File: config.mk
export PLATFORM = ihp-sg13g2
export DESIGN_NAME = ex_operand_stage
export DESIGN_NICKNAME = d
export VERILOG_FILES = /design/src/rtl/ex_operand_stage.sv
export SDC_FILE = /design/constraint.sdc
export NUM_CORES = 1
export LEC_CHECK = 0
export BUFFER_PORTS_ARGS = -buffer_cell sg13g2_buf_2
export CAP_MARGIN = 10
export CORE_MARGIN = 20
export CORE_UTILIZATION = 53
export DETAILED_ROUTE_END_ITERATION = 8
export HOLD_SLACK_MARGIN = 0.08
export PLACE_DENSITY = 0.78
export REMOVE_ABC_BUFFERS = 1
export SLEW_MARGIN = 20
export SYNTH_ARGS = -nofsm -noshare
export SYNTH_HDL_FRONTEND = slang
export SYNTH_SLANG_ARGS = --single-unit
File: constraint.sdc
create_clock -name i_clk -period 1.5 [get_ports i_clk]
set_input_delay 0.3 -clock i_clk [delete_from_list [all_inputs] [get_ports i_clk]]
set_output_delay 0.3 -clock i_clk [all_outputs]
set_load 0.02 [all_outputs]
File: src/rtl/ex_operand_stage.sv
// ex_operand_stage: elastic two-entry operand register between decode and the
// execute compare/ALU logic. A main entry drives the outputs and a skid entry
// absorbs one cycle of downstream back-pressure, so o_in_ready is a pure
// register output. Writeback forwarding is applied on capture and every cycle
// to held entries. Flush drops everything held and incoming.
module ex_operand_stage #(
    parameter int XLEN       = 32,
    parameter int REG_ADDR_W = 5,
    parameter int OP_W       = 4
) (
    input  logic                  i_clk,
    input  logic                  i_rst_n,
    input  logic                  i_flush,
    // decode side
    input  logic                  i_in_valid,
    output logic                  o_in_ready,
    input  logic [REG_ADDR_W-1:0] i_in_rs1_addr,
    input  logic [REG_ADDR_W-1:0] i_in_rs2_addr,
    input  logic [XLEN-1:0]       i_in_rs1_data,
    input  logic [XLEN-1:0]       i_in_rs2_data,
    input  logic [OP_W-1:0]       i_in_op,
    input  logic [XLEN-1:0]       i_in_pc,
    // writeback snoop port
    input  logic                  i_wb_en,
    input  logic [REG_ADDR_W-1:0] i_wb_addr,
    input  logic [XLEN-1:0]       i_wb_data,
    // execute side
    output logic                  o_out_valid,
    input  logic                  i_out_ready,
    output logic [XLEN-1:0]       o_out_operand_a,
    output logic [XLEN-1:0]       o_out_operand_b,
    output logic [OP_W-1:0]       o_out_op,
    output logic [XLEN-1:0]       o_out_pc
);

    typedef struct packed {
        logic                  valid;
        logic [REG_ADDR_W-1:0] rs1_addr;
        logic [REG_ADDR_W-1:0] rs2_addr;
        logic [XLEN-1:0]       opnd_a;
        logic [XLEN-1:0]       opnd_b;
        logic [OP_W-1:0]       op;
        logic [XLEN-1:0]       pc;
    } entry_t;

    entry_t main_q, main_d;
    entry_t skid_q, skid_d;
    entry_t in_entry;      // incoming item after capture forwarding
    entry_t main_snoop;    // held main entry after writeback snoop
    entry_t skid_snoop;    // held skid entry after writeback snoop

    logic wb_fwd_en;
    logic accept;
    logic consume;

    // Picks the writeback value when it targets this operand's source register.
    function automatic logic [XLEN-1:0] fwd_operand(
        input logic                  hit_en,
        input logic [REG_ADDR_W-1:0] wb_addr,
        input logic [REG_ADDR_W-1:0] rs_addr,
        input logic [XLEN-1:0]       wb_data,
        input logic [XLEN-1:0]       stored
    );
        return (hit_en && (wb_addr == rs_addr)) ? wb_data : stored;
    endfunction

    // x0 is hard-wired to zero, so a writeback to it never forwards.
    assign wb_fwd_en = i_wb_en && (i_wb_addr != '0);

    assign accept  = i_in_valid && o_in_ready;
    assign consume = main_q.valid && i_out_ready;

    // Build the incoming entry with forwarding from a same-cycle writeback.
    always_comb begin
        in_entry          = '0;
        in_entry.valid    = 1'b1;
        in_entry.rs1_addr = i_in_rs1_addr;
        in_entry.rs2_addr = i_in_rs2_addr;
        in_entry.opnd_a   = fwd_operand(wb_fwd_en, i_wb_addr, i_in_rs1_addr,
                                        i_wb_data, i_in_rs1_data);
        in_entry.opnd_b   = fwd_operand(wb_fwd_en, i_wb_addr, i_in_rs2_addr,
                                        i_wb_data, i_in_rs2_data);
        in_entry.op       = i_in_op;
        in_entry.pc       = i_in_pc;
    end

    // Refresh operands of held entries from the writeback port.
    always_comb begin
        main_snoop = main_q;
        skid_snoop = skid_q;
        if (main_q.valid) begin
            main_snoop.opnd_a = fwd_operand(wb_fwd_en, i_wb_addr, main_q.rs1_addr,
                                            i_wb_data, main_q.opnd_a);
            main_snoop.opnd_b = fwd_operand(wb_fwd_en, i_wb_addr, main_q.rs2_addr,
                                            i_wb_data, main_q.opnd_b);
        end
        if (skid_q.valid) begin
            skid_snoop.opnd_a = fwd_operand(wb_fwd_en, i_wb_addr, skid_q.rs1_addr,
                                            i_wb_data, skid_q.opnd_a);
            skid_snoop.opnd_b = fwd_operand(wb_fwd_en, i_wb_addr, skid_q.rs2_addr,
                                            i_wb_data, skid_q.opnd_b);
        end
    end

    // Next-state: consume/advance, then route an accepted item; flush wins.
    always_comb begin
        // NOTE: every variable gets a default first so no path leaves it unassigned (no latch).
        main_d = main_snoop;
        skid_d = skid_snoop;
        if (i_flush) begin
            // A concurrent consume has already been seen by execute; an
            // incoming item is simply not captured.
            main_d.valid = 1'b0;
            skid_d.valid = 1'b0;
        end else begin
            if (consume) begin
                if (skid_q.valid) begin
                    // Skid advances carrying any same-cycle forwarded value.
                    main_d       = skid_snoop;
                    skid_d.valid = 1'b0;
                end else begin
                    main_d.valid = 1'b0;
                end
            end
            if (accept) begin
                // accept implies the skid is empty (o_in_ready = !skid valid).
                if (!main_q.valid || (consume && !skid_q.valid)) begin
                    main_d = in_entry;
                end else begin
                    skid_d = in_entry;
                end
            end
        end
    end

    // Entry registers with asynchronous reset.
    always_ff @(posedge i_clk or negedge i_rst_n) begin
        if (!i_rst_n) begin
            // NOTE: data fields are cleared too; only valid matters functionally, zeros keep waveforms deterministic.
            main_q <= '0;
            skid_q <= '0;
        end else begin
            // NOTE: state registers use non-blocking assignment so all flops update together at the edge.
            main_q <= main_d;
            skid_q <= skid_d;
        end
    end

    // Outputs come straight from registers; no combinational path from i_out_ready.
    assign o_in_ready      = !skid_q.valid;
    assign o_out_valid     = main_q.valid;
    assign o_out_operand_a = main_q.opnd_a;
    assign o_out_operand_b = main_q.opnd_b;
    assign o_out_op        = main_q.op;
    assign o_out_pc        = main_q.pc;

endmodule

==> impl_metrics.toml, run 1 <==
[run_status]
status = "complete, no violations"

[floorplanning]
n_tap_cell = 0
core_sq_um = 50850
dieWidth_um = 268.2
die_area_sq_um = 71920
rows = 59
die_h_um = 268.2
ios = 255
initial_core_util_pct = 54.27

[yosys]
synth_top_area_cell = "dfrbpq_1"
synthCells = 1808
syn_area_sq_um = 27590
synth.avg_cell_area_sq_um = 15.26
ys_warn_count = 1
synth.area.top_cells = "dfrbpq_1, mux2_1, o21ai_1, buf_1, a21o_1"
synth-seq-area-share_pct = 39.42
synth_top_area_share_pct = 39.42
ys_seq_elements = 222
ys_types = 33

[power]
power.switching_mw = 5.582
power_per_cell_area_nw_per_um2 = 651.1
power.leakage_nw = 1371
ir_drop_uv = 24820
p_int_mw = 16.14
p_seq_share_pct = 51.7
combinationalPowerShare_pct = 26.7
pwr-share-clk_pct = 21.6
sw_frac_of_total_pct = 25.69

[routing]
via_count = 15230
drtIter0Drc = 1062
routed_via_density = 6.827
wire_per_inst_um = 32.00
drt_wl_total_um = 71380
drt-pass1-iter-count = 5
drc_errors = 0
ant_nets = 0

[critical_path]
slowest_stage = "a221oi_1"
rrSetupSlack_ps = 80
crit_buf_inv = 4
slowest_delay_ps = 270
cp-startpoint = "i_wb_addr[0]"
crit_end = "o_out_operand_b[0]"
crit_required_ps = 1670
regToRegStartpoint = "skid_q[109]"
critical_path_class = "primary input to flip-flop"
worstRegToRegCells = 10
cp.depth = 9
crit_family = "buffers and inverters"
crit_arrival_ps = 1600
worst_setup_path_start_kind = "primary input"
cpMostUsedCell = "buf_2"
path_cells = "buf_2 > buf_2 > or2_1 > a221oi_1 > buf_1 > buf_2 > and3_1 > a21oi_1 > a221oi_1"
reg2reg_to = "o_out_operand_a[20]"
crit_path_end_kind = "flip-flop"
worst-path-max-fanout = 8

[placed_design]
dp.cells = 2192
gp_routability_congestion = 0.5793
io_buffers = 254
dp_slack_ps = -404.7
placed_area_sq_um = 31860
place_hpwl_um = 56940

[timing]
period_minus_slack_ps = 1430
setup_viol = 0
finalHoldViolations = 0
setup_slack_ps = 70.12
tightest_slew_ps = 311.1
fin_skew_ps = 12.85
rsz0062_at_grt = "false"
finalCritPeriodShare_pct = 95.33
clock.fmax_ghz = 0.6994
drv_fanout = 0
slew_headroom_pct = 87.59
slew_viol_final = 0

[cts]
clock-sinks = 222
cts-root-buf = "buf_8"
cts.clk_slew.worst_paths_ps = 30
htreeDepth = 2
clock_latency_ps = 310
clockBufferDepth = 3
cts_hold_buf = 0
cts_tree = "done"
numCtsBuffers = 33

[finish]
nFillCells = 2436
layout.nets = 2385
area_delta_synth_final_pct = 20.94
stdcell_area_sq_um = 33370
fin_cells = 2231
diodes = 0
drive_above_1_share_pct = 23.76

[global_routing]
grt_overflow = 0
antenna_found_initial = 0
grt_max_degree = 9
grt_pass1_wl_um = 107200
grt_use_total_pct = 12.49
grt_pass1_vias = 15140

[flow_run]
maxCapViolCount = 0

[min_path]
hp-class = "primary input to flip-flop"
-- synthesized netlist by cell type --
master	instances
nand3b_1	1
buf_8	29
nor3_2	1
or2_1	5
o21ai_1	172
a221oi_1	69
a22oi_1	46
nand4_1	93
and3_1	95
nand2_2	1
mux2_1	109
xor2_1	20
buf_4	28
nor2b_1	2
a21oi_2	23
and2_1	4
a21oi_1	139
buf_16	4
buf_1	213
xnor2_1	7
nor4_2	1
dfrbpq_1	222
buf_2	52
a21o_1	100
or3_1	1
inv_1	101
or4_1	2
nand2_1	89
nor2_1	66
nor3_1	35
nand3_1	70
nor4_1	5
nand2b_1	3
-- power groups by stage --
stage	registers [mW]	clock network, mW	logic (mW)
after global routing	11.4	4.90	6.30
after floorplan	11.5	0	2.65
after detailed placement	11.3	0	5.71
final	11.2	4.70	5.81
after global placement	11.2	0	5.50
after CTS	11.2	4.70	5.75
-- registers in the layout (all words and copies together) (netlist names) --
signal / count
o_out_operand_a: 32
o_out_op: 4
o_out_operand_b: 32
o_out_pc: 32
skid_q: 111
main_q: 10
o_out_valid: 1
-- timing repair --
| item | 4_1_cts | 5_1_grt |
|---|---|---|
| setup buffers | 1 | 4 |
| endpoints found under the hold margin | 0 | 0 |
| pin swaps | 1 | 3 |
| setup endpoints to repair | 43 | 49 |
| gates resized for setup | 1 | 9 |
-- cells by family after synthesis --
kind of cell | Yosys count | synth area share [%]
AOI/OAI and AO/OA | 549 | 21.48
DFF | 222 | 39.42
xor gates and xnor gates | 27 | 1.420
buffers and inverters | 427 | 13.91
muxes | 109 | 7.168
and+or+nand+nor | 474 | 16.60
-- worst min path at each step --
| stage | end | cells after the start | slack, ps | startpoint |
|---|---|---|---|---|
| 3_5_place_dp | o_out_pc[17] | 2 | 280 | o_out_pc[17] |
| 6_report | skid_q[32] | 2 | 200 | i_in_op[0] |
| 3_3_place_gp | o_out_pc[9] | 2 | 270 | o_out_pc[9] |
| 5_1_grt | skid_q[32] | 2 | 170 | i_in_op[0] |
| 2_1_floorplan | main_q[101] | 2 | 270 | main_q[101] |
| 4_1_cts | skid_q[29] | 2 | 170 | i_in_pc[29] |
-- per-layer routing --
| metal | GRT usage, % | vias up | wire length (um) |
|---|---|---|---|
| Metal5 | 0 | - | 25 |
| Metal4 | 1.127 | 6 | 5128 |
| Metal3 | 20.51 | 777 | 32790 |
| Metal2 | 29.34 | 7078 | 33430 |
| Metal1 | - | 7369 | - |
-- cell usage in the layout (no fill, tap or decap) --
cell,Yosys,final
buf_4,28,33
nand2_2,1,1
nand2_1,89,89
nor2_2,0,1
a21oi_2,23,23
mux2_1,109,109
buf_16,4,38
a221oi_1,69,69
nor3_2,1,1
buf_8,29,77
nand4_1,93,93
nand3_1,70,70
a21oi_1,139,139
buf_2,52,348
dfrbpq_1,222,221
buf_1,213,252
inv_1,101,101
xor2_1,20,20
a22oi_1,46,46
nand2b_1,3,2
nand3b_1,1,1
and2_1,4,4
or4_1,2,2
nor2_1,66,65
nor4_2,1,5
or2_1,5,5
or3_1,1,1
nor4_1,5,1
xnor2_1,7,7
nor3_1,35,35
o21ai_1,172,172
and3_1,95,95
a21o_1,100,100
dfrbpq_2,0,1
nor2b_1,2,2
nand2b_2,0,1
inv_2,0,1
-- final cells by class --
type,instances,area [sq um],area share (%)
Clock buffer,33,1388,4.159
Clock inverter,1,7.258,0.02175
Inverter,101,549.8,1.647
Multi-Input combinational cell,1159,12930,38.75
Sequential cell,222,10880,32.60
Timing Repair Buffer,715,7617,22.83
-- per-stage QoR --
stage                     hold slack, ps  util (%)  total power, mW  setup TNS [ps]
after floorplan                    270.4         -            14.13         -638220
after global placement             272.5     62.63            16.73          -29460
after detailed placement           275.2     62.66            16.97          -32640
after CTS                          170.8     65.44            21.67               0
after global routing               169.2     65.63            22.56               0
final                              196.9     65.63            21.73               0
Note: power is estimated with default switching activity, not from simulation.
==> run 2: changes to the inputs <==
Settings changed: BUFFER_PORTS_ARGS -buffer_cell sg13g2_buf_2 to unset, CORE_UTILIZATION 53 to 58, DONT_BUFFER_PORTS set to 1, PLACE_DENSITY 0.78 to unset, PLACE_DENSITY_LB_ADDON set to 0.3, SLEW_MARGIN 20 to unset.
==> run 2 against run 1 <==
Core utilization down 1.0 points. Setup slack worse by 3.1 ps. Clock power about the same. Sequential share of layout area up 3.9 points. Non-clock buffer count down 357. Register-to-register slack about the same. Flip-flop and latch count unchanged. Die area down 7.4%. Count of clock-buffer cells in the layout unchanged. Critical path depth unchanged. Largest cell class unchanged. Largest power group unchanged. Highest routed layer unchanged.
==> impl_metrics.toml, run 2 (synthesis gave the netlist of run 1 again) <==
[run_status]
status = "complete, no violations"

[cts]
cts_tree = "done"
cts.clk_slew.worst_paths_ps = 30
cts-root-buf = "buf_8"
htreeDepth = 2
clock_latency_ps = 310
clock-sinks = 222
clockBufferDepth = 3
numCtsBuffers = 33

[routing]
routed_via_density = 7.401
via_count = 13870
drt_wl_total_um = 67650
drc_errors = 0
wire_per_inst_um = 36.10
ant_nets = 0
drtIter0Drc = 1082
drt-pass1-iter-count = 5

[finish]
layout_common_cells = "dfrbpq_1, buf_1, o21ai_1"
final_common_cell = "dfrbpq_1"
drive_above_1_share_pct = 11.90
area_delta_synth_final_pct = 7.983
layout.nets = 2028
regMostFlops = "skid_q"
fin_util_pct = 64.59
largest_register_ffs = 111
diodes = 0

[timing]
tightest_slew_ps = 266.2
fin_tns_setup_ps = 0
slew_headroom_pct = 89.38
finalCritPeriodShare_pct = 95.53
drv_fanout = 0
setup_viol = 0
period_minus_slack_ps = 1433
fin_skew_ps = 13.39
slew_viol_final = 0
finalHoldViolations = 0
clock.fmax_ghz = 0.6978

[power]
power.leakage_nw = 1241
sw_frac_of_total_pct = 25.05
pwr-share-clk_pct = 22.9
power.switching_mw = 5.154
p_int_mw = 15.42
power_per_cell_area_nw_per_um2 = 690.5
combinationalPowerShare_pct = 19.5
p_seq_share_pct = 57.6
ir_drop_uv = 8598

[floorplanning]
die_h_um = 258.1
die_area_sq_um = 66620
core_sq_um = 46130
n_tap_cell = 0
initial_core_util_pct = 59.82
ios = 255
dieWidth_um = 258.1
rows = 56

[critical_path]
worst-path-max-fanout = 8
critical_path_class = "flip-flop to flip-flop"
crit_arrival_ps = 1580
crit_path_end_kind = "flip-flop"
crit_required_ps = 1640
worst_setup_path_start_kind = "flip-flop"

[global_routing]
grt_pass1_vias = 13610
grt_overflow = 0
grt_pass1_wl_um = 100900
grt_use_total_pct = 12.95
grt_max_degree = 223
antenna_found_initial = 0

[placed_design]
gp_routability_congestion = 0.5771
io_buffers = 0
place_hpwl_um = 52060

[flow_run]
maxCapViolCount = 0

[min_path]
hp-class = "primary input to flip-flop"
[run 2: cell type report]
cell class                 count  area, sq um
fill                        2253        16330
inverter                     101        549.8
multi-input combinational   1159        12900
clock buffer                  33         1388
sequential                   222        10880
clock inverter                 1        7.258
timing repair buffer         358         4073
[run 2: layer usage]
layer | vias up | global-route usage (%) | wire (um)
Metal3 | 619 | 21.11 | 31010
Metal1 | 6660 | - | -
Metal5 | - | 0 | 51
Metal2 | 6578 | 31.35 | 32340
Metal4 | 13 | 0.4251 | 4245
[run 2: worst max-delay path, cell delays in order, from the launching register on]
cell and delay (ps):
dfrbpq_1 190, xor2_1 120, nor4_2 150, buf_4 140
buf_4 110, and2_1 120, buf_8 100, buf_2 90
a21oi_1 60, a221oi_1 190
[run 2: power groups by stage]
stage / clock [mW] / combinational [mW] / sequential [mW]
after global placement: 0 / 3.75 / 11.9
after floorplan: 0 / 2.65 / 11.5
after global routing: 4.93 / 4.42 / 12.0
after detailed placement: 0 / 3.92 / 11.9
after CTS: 4.71 / 3.95 / 11.9
final: 4.71 / 4.02 / 11.8
[run 2: what timing repair did]
action / CTS / global route
pin swaps: 1 / 2
endpoints found under the hold margin: 7 / 1
hold buffers: 1 / 1
setup buffers: 2 / 2
endpoints found under the setup margin: 33 / 65
gates resized for setup: 4 / 6
[run 2: final timing paths]
check / from / slack, ps / endpoint / cells past startpoint
min: i_flush / 80 / skid_q[110] / 1
min reg2reg: main_q[104] / 290 / main_q[104] / 2
max reg2reg: skid_q[105] / 70 / skid_q[81] / 9
max in group asynchronous: i_rst_n / 1230 / o_out_operand_b[22] / 0
max: skid_q[105] / 70 / skid_q[81] / 9
min in group asynchronous: i_rst_n / 110 / o_out_pc[6] / 0
[run 2: metrics by stage]
step                total power, mW  area, sq um  hold slack [ps]  cells  worst slack (ps)
floorplan                     14.13        24300            270.4   1482             -4219
global placement              15.64        28270            282.2   1833            -86.84
detailed placement            15.84        28280            286.4   1835            -223.0
CTS                           20.55        29750            82.72   1872             9.706
global route                  21.37        29800            90.87   1874            -7.547
finish                        20.57        29800            84.18   1874             67.00
==> run 3: changes to the inputs <==
Settings changed: ABC_AREA set to 1, CORE_UTILIZATION 58 to 57.
==> run 3 against run 2 <==
First-iteration DRC count decreased by 14%. Maximum frequency is 1.9% higher. Worst hold slack gained 37 ps. Via count fell by 15%. Design area fell by 14%. Core utilization decreased by 2.3 points. Clock skew down 0.84 ps. Sequential share of layout area grew 6.0 points. Setup slack improved by 26 ps. Routed wire length down 16%. Sequential power is essentially flat. Highest routed layer unchanged.
==> impl_metrics.toml, run 3 <==
[critical_path]
crit_family = "buffers and inverters"
worst_setup_path_start_kind = "flip-flop"
critical_path_class = "flip-flop to flip-flop"
crit_buf_inv = 5
crit_required_ps = 1670
crit_path_end_kind = "flip-flop"
worst-path-max-fanout = 7
crit_arrival_ps = 1570
slowest_delay_ps = 210
path_cells = "inv_2 > a21oi_2 > nor2_1 > o21ai_1 > buf_2 > buf_2 > buf_1 > buf_1 > nand2_1 > o21ai_1"
slowest_stage = "dfrbpq_1"

[global_routing]
antenna_found_initial = 0
grt_overflow = 0
grt_pass1_wl_um = 85410
grt_max_degree = 223
grt_pass1_vias = 11560
grt_use_total_pct = 12.14

[routing]
drtIter0Drc = 931
drc_errors = 0
drt-pass1-iter-count = 4
wire_per_inst_um = 32.71
ant_nets = 0
drt_wl_total_um = 56760
via_count = 11830
routed_via_density = 6.818

[yosys]
ys_seq_elements = 222
synth_xor_area_share_pct = 1.691
synth_top_area_cell = "dfrbpq_1"
synth_compound_area_share_pct = 13.40
synth_comb_area_leader = "simple AND/OR/NAND/NOR gates"
synthCells = 1696
ys_warn_count = 1
ys.flop_type = "dfrbpq_1"
synth.avg_cell_area_sq_um = 14.17
yosysMostFrequentCell = "nand2_1"
synth.area.top_cells = "dfrbpq_1, nand2_1, nand3_1, buf_1, a21oi_1"
synth_top_area_share_pct = 45.25
synth-seq-area-share_pct = 45.25
synthSimpleGateAreaFrac_pct = 26.50
synth.area.mux_share_pct = 3.397
syn_area_sq_um = 24040
ys_types = 25
synth.top_cells.by_count = "nand2_1, dfrbpq_1, nand3_1, buf_1, nor2_1"

[finish]
fin_cells = 1735
drive_above_1_share_pct = 7.435
regMostFlops = "skid_q"
fin_util_pct = 62.33
diodes = 0
layout_common_cells = "nand2_1, dfrbpq_1, nand3_1"
seq_area_sq_um = 10880
largest_register_ffs = 111
layout.nets = 1889
multi_input_area_sq_um = 10820
nFillCells = 2157
final_common_cell = "nand2_1"
area_delta_synth_final_pct = 6.461

[timing]
hold_ws_ps = 121.6
rsz0062_at_grt = "false"
drv_fanout = 0
finalCritPeriodShare_pct = 93.78
period_minus_slack_ps = 1407
fin_skew_ps = 12.55
setup_slack_ps = 93.27
finalHoldViolations = 0
fin_tns_setup_ps = 0
setup_viol = 0
tightest_slew_ps = 497.8
clock.fmax_ghz = 0.7109
slew_headroom_pct = 80.15
slew_viol_final = 0

[placed_design]
dp_slack_ps = -70.03
place_hpwl_um = 43780
gp_routability_congestion = 0.5432
io_buffers = 0
dp.cells = 1699

[floorplanning]
die_h_um = 245.4
core_sq_um = 41060
n_tap_cell = 0
dieWidth_um = 245.4
die_area_sq_um = 60200
rows = 53
initial_core_util_pct = 58.54
ios = 255

[cts]
cts_tree = "done"
cts-root-buf = "buf_8"
cts_hold_buf = 0
numCtsBuffers = 33
cts.clk_slew.worst_paths_ps = 30
clockBufferDepth = 3
clock_latency_ps = 310
htreeDepth = 2
clock-sinks = 222

[run_status]
status = "complete, no violations"

[power]
ir_drop_uv = 18800
power.leakage_nw = 1111
power_per_cell_area_nw_per_um2 = 762.7

[flow_run]
maxCapViolCount = 0

[min_path]
hp-class = "primary input to async pin"
## run 3: cell count changes after synthesis, moves of 64 or more
cell      previous run  this run
nor2_1              66       135
nand2_1             89       314
nand4_1             93         2
mux2_1             109        45
and3_1              95         0
nor2b_1              2        73
nand3_1             70       181
a221oi_1            69         0
a21o_1             100        30
## run 3: area by class of cell
class | count | area share [%]
repair buffers | 234 | 8.635
inverters | 53 | 1.156
clock buffers | 33 | 5.424
flip-flops and latches | 222 | 42.50
multi-input cells | 1192 | 42.26
clock inverters | 1 | 0.02836
## run 3: logic make-up after synthesis
group | count (synthesis)
xor+xnor | 28
buf+inv | 282
compound gates | 329
mux | 45
flops | 222
simple gates | 790
## run 3: routing by layer
metal	wire, um	GRT usage [%]	up-vias
Metal1	-	-	5844
Metal2	29130	30.51	5600
Metal3	25090	18.96	377
Metal4	2505	0.3749	8
Metal5	34	0	-
## run 3: path summary, 6_finish.rpt
check	slack, ps	start	endpoint	cells past startpoint
max in group asynchronous	990	i_rst_n	o_out_operand_b[12]	0
worst max register to register	90	skid_q[110]	o_out_pc[18]	10
min in group i_clk	120	i_in_rs2_addr[2]	skid_q[102]	1
worst max-delay path	90	skid_q[110]	o_out_pc[18]	10
worst min register to register	290	main_q[109]	main_q[109]	2
worst min-delay path	120	i_rst_n	skid_q[72]	0
## run 3: where the power goes
group          switching [mW]  internal (mW)
sequential               1.21           10.6
combinational            1.54           1.48
clock                    1.71           2.94
## run 3: metrics by stage
step	area, sq um	power (mW)
6_report	25590	19.52
3_3_place_gp	24160	14.74
4_1_cts	25550	19.52
5_1_grt	25590	20.26
2_1_floorplan	21990	13.88
3_5_place_dp	24160	14.88
## run 3: timing repair
action,CTS,global route
setup buffers,0,2
resized for setup,0,12
endpoints found under the setup margin,0,68
## run 3: worst reg2reg max path, stage delays in order, from the launching register on
cell and delay, ps:
dfrbpq_1 210, inv_2 60, a21oi_2 90, nor2_1 60, o21ai_1 100, buf_2 120
buf_2 130, buf_1 180, buf_1 190, nand2_1 90, o21ai_1 50
